## config.mk

```make
export PLATFORM = ihp-sg13g2
export DESIGN_NAME = thread_fetch
export DESIGN_NICKNAME = d
export VERILOG_FILES = /design/src/rtl/thread_fetch_pkg.sv /design/src/rtl/thread_fetch_rr.sv /design/src/rtl/thread_fetch.sv
export SDC_FILE = /design/constraint.sdc
export NUM_CORES = 1
export LEC_CHECK = 0
export ABC_CLOCK_PERIOD_IN_PS = 4200
export BUFFER_PORTS_ARGS = -buffer_cell sg13g2_buf_4
export CORE_MARGIN = 20
export CORE_UTILIZATION = 44
export DETAILED_ROUTE_END_ITERATION = 16
export GPL_ROUTABILITY_DRIVEN = 0
export PLACE_DENSITY_LB_ADDON = 0.3
export SLEW_MARGIN = 20
export SYNTH_ARGS = -nofsm -noshare
export SYNTH_HDL_FRONTEND = slang
export SYNTH_SLANG_ARGS = --single-unit
```

## constraint.sdc

```tcl
create_clock -name clk -period 4.2 [get_ports clk]
set_input_delay 0.63 -clock clk [delete_from_list [all_inputs] [get_ports clk]]
set_output_delay 0.63 -clock clk [all_outputs]
set_load 0.05 [all_outputs]
```

## src/rtl/thread_fetch_pkg.sv

```systemverilog
// Shared thread/PC sizing for the fetch, register-file and decode stages.
package thread_fetch_pkg;

    localparam int NTHREADS = 4;
    localparam int TID_W    = 2;
    localparam int PC_W_DEF = 9;

    typedef logic [TID_W-1:0]    tid_t;
    typedef logic [NTHREADS-1:0] tmask_t;

    // One-hot mask for a single thread ID.
    function automatic tmask_t tid_onehot(input tid_t tid);
        return tmask_t'(1) << tid;
    endfunction

endpackage

```

## src/rtl/thread_fetch_rr.sv

```systemverilog
// Rotating-priority pick over four threads, searching from last+1 onward.
module rr_arbiter4
    import thread_fetch_pkg::*;
(
    input  logic [NTHREADS-1:0] eligible,
    input  logic [TID_W-1:0]    last,
    output logic                grant_valid,
    output logic [TID_W-1:0]    grant
);

    logic [TID_W-1:0] cand;

    // With nothing eligible, grant still points at last+1 so the fetch
    // address stays meaningful.
    always_comb begin
        grant_valid = 1'b0;
        grant       = last + TID_W'(1);
        cand        = '0;
        for (int i = 1; i <= NTHREADS; i++) begin
            cand = last + TID_W'(i);
            if (!grant_valid && eligible[cand]) begin
                grant_valid = 1'b1;
                grant       = cand;
            end
        end
    end

endmodule

```

## src/rtl/thread_fetch.sv

```systemverilog
// Four-thread round-robin instruction fetch with per-thread PC, redirect and halt.
module thread_fetch
    import thread_fetch_pkg::*;
#(
    parameter int PC_W     = PC_W_DEF,
    parameter int RESET_PC = 0
) (
    input  logic                clk,
    input  logic                clr,
    input  logic [NTHREADS-1:0] thread_active,
    input  logic                stall,
    input  logic                redirect_valid,
    input  logic [TID_W-1:0]    redirect_thread,
    input  logic [PC_W-1:0]     redirect_pc,
    input  logic                halt_valid,
    input  logic [TID_W-1:0]    halt_thread,
    output logic [PC_W-1:0]     imem_addr,
    output logic                fetch_valid,
    output logic [TID_W-1:0]    fetch_thread,
    output logic [PC_W-1:0]     fetch_pc,
    output logic                all_halted
);

    localparam logic [PC_W-1:0] RST_PC = PC_W'(RESET_PC);

    logic [PC_W-1:0]     pc [NTHREADS];
    logic [NTHREADS-1:0] halted;
    logic [TID_W-1:0]    last;

    logic [NTHREADS-1:0] redir_mask;
    logic [NTHREADS-1:0] eligible;
    logic                grant_valid;
    logic [TID_W-1:0]    grant;
    logic                issue;

    // A thread being redirected this cycle must not fetch from its stale PC.
    assign redir_mask = redirect_valid ? tid_onehot(redirect_thread) : '0;
    assign eligible   = thread_active & ~halted & ~redir_mask;

    rr_arbiter4 u_arb (
        .eligible    (eligible),
        .last        (last),
        .grant_valid (grant_valid),
        .grant       (grant)
    );

    assign issue      = ~stall & grant_valid;
    assign imem_addr  = pc[grant];
    assign all_halted = &(halted | ~thread_active);

    always_ff @(posedge clk or posedge clr) begin
        if (clr) begin
            for (int t = 0; t < NTHREADS; t++) pc[t] <= RST_PC;
            halted       <= '0;
            last         <= TID_W'(NTHREADS - 1);
            fetch_valid  <= 1'b0;
            fetch_thread <= '0;
            fetch_pc     <= '0;
        end else begin
            fetch_valid <= issue;
            if (issue) begin
                pc[grant]    <= pc[grant] + PC_W'(1);
                last         <= grant;
                fetch_thread <= grant;
                fetch_pc     <= pc[grant];
            end
            // Redirected thread is never the granted one, so no write conflict.
            if (redirect_valid) pc[redirect_thread] <= redirect_pc;
            if (halt_valid)     halted[halt_thread] <= 1'b1;
        end
    end

endmodule

```

==> results of run 1 <==
[state kept, by name, indices dropped and copies added (netlist names)]
register	cells
halted	4
pc	36
fetch_thread	2
fetch_pc	9
fetch_valid	1
last	2
[metal layers]
metal,wire (µm),vias up
Metal1,-,1412
Metal2,5770,1305
Metal3,6000,89
Metal4,733,2
Metal5,26,-
[metrics by stage]
| step | cells | hold WS [ns] | total power [µW] | worst slack (ns) | util |
|---|---|---|---|---|---|
| after global routing | 407 | 0.313 | 2610 | 1.09 | 0.520 |
| after detailed placement | 396 | 0.281 | 2300 | 1.21 | 0.509 |
| after floorplan | 347 | 0.263 | 1980 | 1.70 | - |
| final | 407 | 0.293 | 2490 | 1.23 | 0.520 |
| after CTS | 407 | 0.297 | 2490 | 1.25 | 0.520 |
| after global placement | 396 | 0.277 | 2280 | 1.28 | 0.509 |
[worst min path at each step]
| stage | from | endpoint | slack [ns] | cells past startpoint |
|---|---|---|---|---|
| final | halted[0] | halted[0] | 0.29 | 2 |
| after global routing | halted[3] | halted[3] | 0.31 | 1 |
| after CTS | halted[2] | halted[2] | 0.30 | 2 |
| after detailed placement | halted[2] | halted[2] | 0.28 | 2 |
| after global placement | halted[1] | halted[1] | 0.28 | 1 |
| after floorplan | halted[1] | halted[1] | 0.26 | 1 |
[report_power, final]
group          switching (µW)  total [µW]  internal, µW
clock network             112         193          80.5
registers                71.3        1010           938
logic                     789        1290           503
[cell usage in the layout, fill, tap and decap left out, types with 2 or more instances in the layout]
cell,synthesis,routed
o21ai_1,35,35
and3_1,3,3
nor3_1,15,15
mux2_1,7,7
and4_1,12,12
nand2b_1,31,31
buf_4,5,52
nand3_1,18,18
nand4_1,4,4
nand3b_1,3,3
buf_1,13,32
a21oi_1,26,26
dfrbpq_1,54,54
nor2b_2,3,3
inv_1,23,25
nand2_1,8,8
xnor2_1,3,3
nor2_1,13,13
a22oi_1,14,14
nor2b_1,4,4
and2_1,10,10
a221oi_1,7,7
or4_1,4,4
xor2_1,2,2
a21o_1,3,3
nor4_2,2,2
mux4_1,9,9
or2_1,3,3
[Yosys cell counts, types with 4 or more instances]
cell	n
dfrbpq_1	54
o21ai_1	35
nand2b_1	31
a21oi_1	26
inv_1	23
nand3_1	18
nor3_1	15
a22oi_1	14
buf_1	13
nor2_1	13
and4_1	12
and2_1	10
mux4_1	9
nand2_1	8
a221oi_1	7
mux2_1	7
buf_2	5
buf_4	5
nand4_1	4
nor2b_1	4
or4_1	4
[critical path, delay by kind of cell]
kind            cells  cell delay (ns)
mux                 1             0.27
compound gates      2             0.26
buf+inv             4             0.53
simple gates        3             0.65
[logic make-up after synthesis]
logic type      after synthesis  synth area share
xor+xnor                      5            0.0125
compound gates               86             0.147
simple gates                135             0.230
mux                          17            0.0840
flops                        54             0.454
buf+inv                      50            0.0719
[layout make-up]
class	count	area, µm²
Clock inverter	2	10.9
Multi-Input combinational cell	243	2770
Fill cell	704	6030
Inverter	24	136
Sequential cell	54	2650
Clock buffer	9	131
Timing Repair Buffer	75	856
==> metrics.md, run 1 <==
| Metric | Value |
|---|---|
| Max Slew Vio Count | `0` |
| Synth cell types | `35` |
| Critical Path AT | `about 2.3 ns` |
| Mean Syn Cell Area | `between 15 and 20 µm²` |
| Placed cell areas | `6400 µm²` |
| Total Routing Usage GR | `0.0735` |
| H-tree depth | `3` |
| CP max stage delay | `0.30 ns` |
| Reg-to-Reg End | `pc[5]` |
| DIE WIDTH | `~160 µm` |
| Initial Util | `0.464` |
| CTS tree | `done` |
| Rows | `29` |
| Largest net degree at the start of global routing | `9` |
| P per Cell Area | `around 380 nW/µm²` |
| GR Overflow Total | `0` |
| Ratio of cells with drive above 1 in the final layout | `0.150` |
| Reg2Reg Launch Point | `halted[0]` |
| Metal3 Use GR | `0.124` |
| Synth area leader | `dfrbpq_1` |
| # Taps | `0` |
| Seq/Total Area, Yosys | `0.454` |
| CTS buffer count | `9` |
| Max-fanout violation count | `0` |
| Global-route wire length before repair | `roughly 20,000 µm` |
| Vias | `2,808` |
| CTS clk-pin slew, worst paths | `0.05 ns` |
| Grt Metal2 use | `0.176` |
| Root buffer cell | `buf_4` |
| Crit path kind | `input port to output port` |
| Post-route design area | `6540 µm²` |
| Critical Path, Cell by Cell | `buf_4 -> nand3b_1 -> nand3_1 -> o21ai_1 -> a22oi_1 -> nand2_2 -> buf_1 -> mux4_1 -> inv_4 -> buf_4` |
| Clk buf depth | `2` |
| Crit-path max FO | `8` |
| Slew Limit Headroom | `0.825` |
| Sink Count | `54` |
| Outcome | `completed` |
| TNS Setup | `0 ns` |
| Die area | `between 20,000 and 25,000 µm²` |
| Max-cap violations | `0` |
| Setup bufs post-CTS | `0` |
| Resized cells post-CTS | `0` |
| Synth Warn # | `1` |
| Core ar. | `approximately 13,000 µm²` |
| Critical path launch point type | `input port` |
| Critical Path End Type | `output port` |
| Via/cell ratio | `6.90` |
| Port Buffers | `between 40 and 50` |
| Hold Buf Count CTS | `0` |
| Metal4 Usage GRT | `0.000963` |
| Detailed Place HPWL | `between 9000 and 10,000 µm` |
| Achievable frequency | `between 300 and 400 MHz` |
| Tcrit/Tclk final | `0.707` |
| Synth area leaders | `dfrbpq_1, mux4_1, o21ai_1` |
| Tightest Pin Transition | `0.439 ns` |
| Minimum clock period | `2.97 ns` |
| Vias in the first global route | `2,982` |
| N_diodes | `0` |
| #FFs+latches synth | `between 50 and 60` |
| P&R area growth vs syn | `12.3%` |
| Die height | `about 160 µm` |
| Global routing's busiest layer | `Metal2` |
| RSZ-0062 raised after global routing | `no` |
| WP data required | `approximately 3.6 ns` |
| Worst skew pair latency | `about 0.25 ns` |
| Post-route ant nets | `0` |
| Class of the worst hold path | `register to register` |
| Most used cell, CP | `buf_4` |
| Initial antenna violation count | `0` |
| Syn_nets | `approximately 370` |
| Area share of the largest cell type after synthesis | `0.454` |
| Pleak | `about 0.41 µW` |
| DR pass1 iterations | `4` |
| Initial drt markers | `~230` |
| Maximum vdd drop | `between 4 and 5 mV` |
| Cell count after synthesis | `347` |
| DRC viols | `0` |
| WL final | `12,500 µm` |
| Post-Syn Area | `slightly below 6000 µm²` |
| Hold Vio Cnt, Final | `0` |
| Number of placed I/O pins | `44` |
| CP max-delay cell | `nand3b_1` |
| Post-DR wirelength/cell | `between 30 and 40 µm` |
| Reg2reg setup slack | `1.87 ns` |
| R2R cell count | `11` |
| Worst Setup EP | `imem_addr[4]` |
| Most common flop cell mapped by yosys | `dfrbpq_1` |
| Clock Skew | `~0.012 ns` |
| # nets final | `about 430` |
| Crit. Startpoint | `redirect_thread[1]` |
| # setup viols final | `0` |
Note: power is estimated with default switching activity, not from simulation.
==> run 2, diff against run 1 <==
ABC_CLOCK_PERIOD_IN_PS = 2900   (was 4200)
clock period = 2.9 ns   (was 4.2 ns; I/O delays follow)
==> metrics.md, run 2 (synthesis results as in run 1) <==
| Metric | Value |
|---|---|
| Port Buffers | `43` |
| N_diodes | `0` |
| Wl on Metal2 | `6260 µm` |
| Root buffer cell | `buf_4` |
| P per Cell Area | `547 nW/µm²` |
| Number of placed I/O pins | `44` |
| DR WL Metal4 | `435 µm` |
| Metal3 routed WL | `between 5000 and 6000 µm` |
| Tightest Pin Transition | `approximately 0.44 ns` |
| Vias | `~2,800` |
| Crit. Startpoint | `redirect_thread[0]` |
| TNS Setup | `0 ns` |
| WP data required | `about 2.5 ns` |
| Rows | `29` |
| Critical Path End Type | `output port` |
| Initial drt markers | `217` |
| Critical path launch point type | `input port` |
| Post-DR wirelength/cell | `30.0 µm` |
| Reg2Reg Launch Point | `halted[0]` |
| Max-cap violations | `0` |
| Sink Count | `54` |
| Switching share of power | `0.386` |
| Setup bufs post-CTS | `0` |
| P&R area growth vs syn | `13.0%` |
| Most frequent cells in the layout | `dfrbpq_1, buf_4, buf_1` |
| Total Routing Usage GR | `0.0715` |
| Global-route wire length before repair | `19,200 µm` |
| Total power | `~3600 µW` |
| Class of the worst hold path | `register to register` |
| Initial Util | `0.464` |
| Cell Int Power | `about 2200 µW` |
| Vias in the first global route | `2,944` |
| Hold Vio Cnt, Final | `0` |
| # setup viols final | `0` |
| Resized cells post-CTS | `0` |
| Maximum vdd drop | `7.48 mV` |
| Ratio of cells with drive above 1 in the final layout | `0.150` |
| CTS buffer count | `9` |
| Critical Path AT | `around 2.2 ns` |
| Achievable frequency | `~380 MHz` |
| GR Overflow Total | `0` |
| Via/cell ratio | `6.85` |
| Detailed Place HPWL | `approximately 9600 µm` |
| WHS | `0.296 ns` |
| Post-layout util | `0.524` |
| # Taps | `0` |
| Minimum clock period | `between 2 and 3 ns` |
| Post-route ant nets | `0` |
| # fillers | `694` |
| # nets final | `around 440` |
| Die area | `around 24,000 µm²` |
| Max Slew Vio Count | `0` |
| Clk buf depth | `2` |
| RSZ-0062 raised after global routing | `no` |
| Outcome | `completed` |
| Core ar. | `12,600 µm²` |
| CP max stage delay | `about 0.33 ns` |
| Die height | `approximately 160 µm` |
| Sequential power share | `0.405` |
| Top reg by flops | `pc` |
| Max-fanout violation count | `0` |
| CTS tree | `done` |
| Hold_sp | `halted[2]` |
| Most common cell after layout, fill and taps aside | `dfrbpq_1` |
| Clock Skew | `between 0.007 and 0.008 ns` |
| Biggest regs | `pc: 36 flops, fetch_pc: 9 flops, halted: 4 flops` |
| Critical Path, Cell by Cell | `buf_4 -> nand3b_1 -> and2_1 -> o21ai_1 -> a22oi_1 -> nand2_2 -> buf_1 -> buf_1 -> mux4_1 -> buf_4` |
| Initial antenna violation count | `0` |
| CP max-delay cell | `mux4_1` |
| Psw | `approximately 1400 µW` |
| DR pass1 iterations | `4` |
| Tcrit/Tclk final | `0.901` |
| Slew Limit Headroom | `0.823` |
| WL final | `roughly 12,000 µm` |
| Clock network fraction of total power | `0.076` |
| Pleak | `0.413 µW` |
| CTS clk-pin slew, worst paths | `0.05 ns` |
| DRC viols | `0` |
| Comb power frac | `0.520` |
| Crit-path max FO | `6` |
| Worst skew pair latency | `0.23 ns` |
| DIE WIDTH | `between 150 and 200 µm` |
| Largest register FFs | `36` |
| Crit path kind | `input port to output port` |
| Largest net degree at the start of global routing | `9` |
| Hold Buf Count CTS | `0` |
| H-tree depth | `3` |
## run 2: cell types whose count changed in the layout (fill, tap and decap cells not counted), sizes merged
cell  before  now
buf       84   90
## run 2: through the flow
| stage | worst slack, ns | instance area [µm²] | std cells |
|---|---|---|---|
| finish | 0.286 | 6590 | 413 |
| global route | 0.141 | 6590 | 413 |
| CTS | 0.320 | 6590 | 413 |
| detailed placement | 0.307 | 6450 | 402 |
| global placement | 0.311 | 6450 | 402 |
| floorplan | 0.709 | 5830 | 347 |
## run 2: power by group through the flow
stage          logic, µW  registers, µW  clock network (µW)
2_1_floorplan       1310           1560                   0
3_3_place_gp        1850           1470                   0
3_5_place_dp        1860           1470                   0
4_1_cts             1860           1460                 283
5_1_grt             1990           1470                 310
6_report            1870           1460                 273
## run 2: per-layer routing
metal   global-route usage  share of wire  vias to the layer above
Metal5                   0              0                        -
Metal4            0.000193          0.035                        0
Metal3               0.115           0.46                       77
Metal2               0.178           0.51                     1325
Metal1                   -              -                     1426
## run 2: final timing paths
kind | cells past startpoint | slack (ns) | to
setup / recovery | 10 | 0.29 | imem_addr[7]
hold / removal | 2 | 0.30 | halted[2]
setup reg to reg | 11 | 0.61 | pc[35]
hold reg to reg | 2 | 0.30 | halted[2]
max in group asynchronous | 5 | 1.66 | pc[1]
min in group asynchronous | 2 | 0.50 | pc[6]
## run 2: layout make-up
| type | count | area, µm² | share of cell area |
|---|---|---|---|
| Multi-Input combinational cell | 243 | 2770 | 0.420 |
| Clock buffer | 9 | 131 | 0.0198 |
| Sequential cell | 54 | 2650 | 0.401 |
| Inverter | 24 | 136 | 0.0206 |
| Timing Repair Buffer | 81 | 902 | 0.137 |
| Clock inverter | 2 | 10.9 | 0.00165 |
## run 2: critical path, delay by kind of cell
| family | cells | cell delay (ns) |
|---|---|---|
| buffers and inverters | 4 | 0.62 |
| and+or+nand+nor | 3 | 0.50 |
| muxes | 1 | 0.33 |
| AOI/OAI and AO/OA | 2 | 0.28 |
==> run 3, diff against run 2 <==
CORE_UTILIZATION = 50   (was 44)
==> metrics.md, run 3 (synthesis results as in run 1) <==
| Metric | Value |
|---|---|
| Outcome | `completed` |
| Ratio of cells with drive above 1 in the final layout | `0.154` |
| CTS tree | `done` |
| CP top delay family | `buffers and inverters` |
| Placement Setup Slack | `between 0.3 and 0.4 ns` |
| Sink Count | `54` |
| P per Cell Area | `approximately 550 nW/µm²` |
| Pleak | `0.313 µW` |
| Total Routing Usage GR | `0.0793` |
| Initial antenna violation count | `0` |
| GR Overflow Total | `0` |
| Critical Path, Cell by Cell | `buf_4 -> nand3b_1 -> buf_1 -> nand3_1 -> o21ai_1 -> a22oi_1 -> nand2_2 -> buf_1 -> buf_1 -> mux4_1 -> inv_4 -> buf_4` |
| Detailed Place HPWL | `just under 10,000 µm` |
| Tightest Pin Transition | `~0.43 ns` |
| Worst skew pair latency | `~0.24 ns` |
| Global-route wire length before repair | `~19,000 µm` |
| Top reg by flops | `pc` |
| Max-cap violations | `0` |
| # setup viols final | `0` |
| Clk buf depth | `2` |
| WL final | `around 12,000 µm` |
| WP data required | `about 2.5 ns` |
| Critical path launch point type | `input port` |
| RSZ-0062 raised after global routing | `no` |
| Die area | `around 22,000 µm²` |
| TNS Setup | `0 ns` |
| Max Slew Vio Count | `0` |
| # nets final | `approximately 430` |
| WHS | `just under 0.3 ns` |
| Vias in the first global route | `2,889` |
| Maximum vdd drop | `roughly 9.0 mV` |
| Final setup margin | `between 0.3 and 0.4 ns` |
| Most common cell after layout, fill and taps aside | `dfrbpq_1` |
| Post-route design area | `6570 µm²` |
| Hold Buf Count CTS | `0` |
| Slew Limit Headroom | `0.830` |
| N_diodes | `0` |
| Placed cell count | `roughly 400` |
| Resized cells post-CTS | `0` |
| Tcrit/Tclk final | `0.879` |
| Crit path kind | `input port to output port` |
| Via/cell ratio | `around 7.0` |
| CP max-delay cell | `mux4_1` |
| Critical Path AT | `approximately 2.1 ns` |
| DRC viols | `0` |
| DIE WIDTH | `around 150 µm` |
| CTS clk-pin slew, worst paths | `about 0.050 ns` |
| Post-DR wirelength/cell | `about 30 µm` |
| CTS buffer count | `9` |
| H-tree depth | `3` |
| Crit-path max FO | `8` |
| Minimum clock period | `around 2.6 ns` |
| Hold Vio Cnt, Final | `0` |
| # Taps | `0` |
| Most frequent cells in the layout | `dfrbpq_1, buf_4, o21ai_1` |
| Post-route ant nets | `0` |
| Biggest regs | `pc: 36 flops, fetch_pc: 9 flops, halted: 4 flops` |
| CP max stage delay | `~0.26 ns` |
| Final Non-Filler Cells | `roughly 400` |
| Vias | `roughly 2,900` |
| Placed cell areas | `between 6000 and 7000 µm²` |
| Root buffer cell | `buf_4` |
| Achievable frequency | `around 400 MHz` |
| Number of placed I/O pins | `44` |
| Rows | `27` |
| Die height | `between 100 and 150 µm` |
| P&R area growth vs syn | `12.7%` |
| Critical Path End Type | `output port` |
| Largest register FFs | `36` |
| Most used cell, CP | `buf_1` |
| Max-fanout violation count | `0` |
| Setup bufs post-CTS | `0` |
| Class of the worst hold path | `register to register` |
| Port Buffers | `43` |
| Initial drt markers | `approximately 200` |
| Clock Skew | `~0.0099 ns` |
| DR pass1 iterations | `4` |
| Initial Util | `0.531` |
| Buf/Inv on CP | `6` |
| Core ar. | `about 11,000 µm²` |
| Largest net degree at the start of global routing | `9` |
==> run 3: cell types whose count changed in the layout (fill, tap and decap cells not counted) <==
cell   before  now
buf_1      37   33
buf_2       1    2
==> run 3: worst paths after layout <==
path	from	end	slack [ns]	cells after the start
hold / removal	halted[1]	halted[1]	0.29	1
hold reg to reg	halted[1]	halted[1]	0.29	1
max in group asynchronous	clr	pc[28]	1.80	4
setup / recovery	redirect_thread[1]	imem_addr[4]	0.35	12
setup reg to reg	halted[3]	pc[34]	0.68	9
min in group asynchronous	clr	fetch_pc[6]	0.54	2
==> run 3: worst reg2reg max path: stages (launching register included) <==
cell and delay, ns:
dfrbpq_1 0.19, nor2b_2 0.11, a22oi_1 0.15, o21ai_1 0.18
and4_1 0.37, mux4_1 0.31, and4_1 0.33, buf_1 0.20
a21oi_1 0.12, nor4_2 0.13
==> run 3: power by group <==
group          total (µW)  internal (µW)  switching (µW)
Clock                 275            117             159
Sequential           1460           1360             103
Combinational        1860            734            1120
==> run 3: final cells by class <==
class                   count  area [µm²]
fillers                   580        4400
multi-input cells         243        2770
flip-flops and latches     54        2650
repair buffers             78         882
inverters                  24         136
clock buffers               9         131
clock inverters             2        10.9
==> run 3: per-stage QoR <==
| step | power (µW) | util |
|---|---|---|
| after global placement | 3280 | 0.586 |
| after CTS | 3600 | 0.599 |
| final | 3590 | 0.599 |
| after global routing | 3760 | 0.599 |
| after floorplan | 2870 | - |
| after detailed placement | 3310 | 0.586 |
==> run 3: per-layer routing <==
metal	vias to the layer above	track usage	routed length, µm
Metal1	1423	-	-
Metal3	102	0.125	5550
Metal4	5	0.00554	743
Metal5	-	0	38
Metal2	1327	0.195	6100
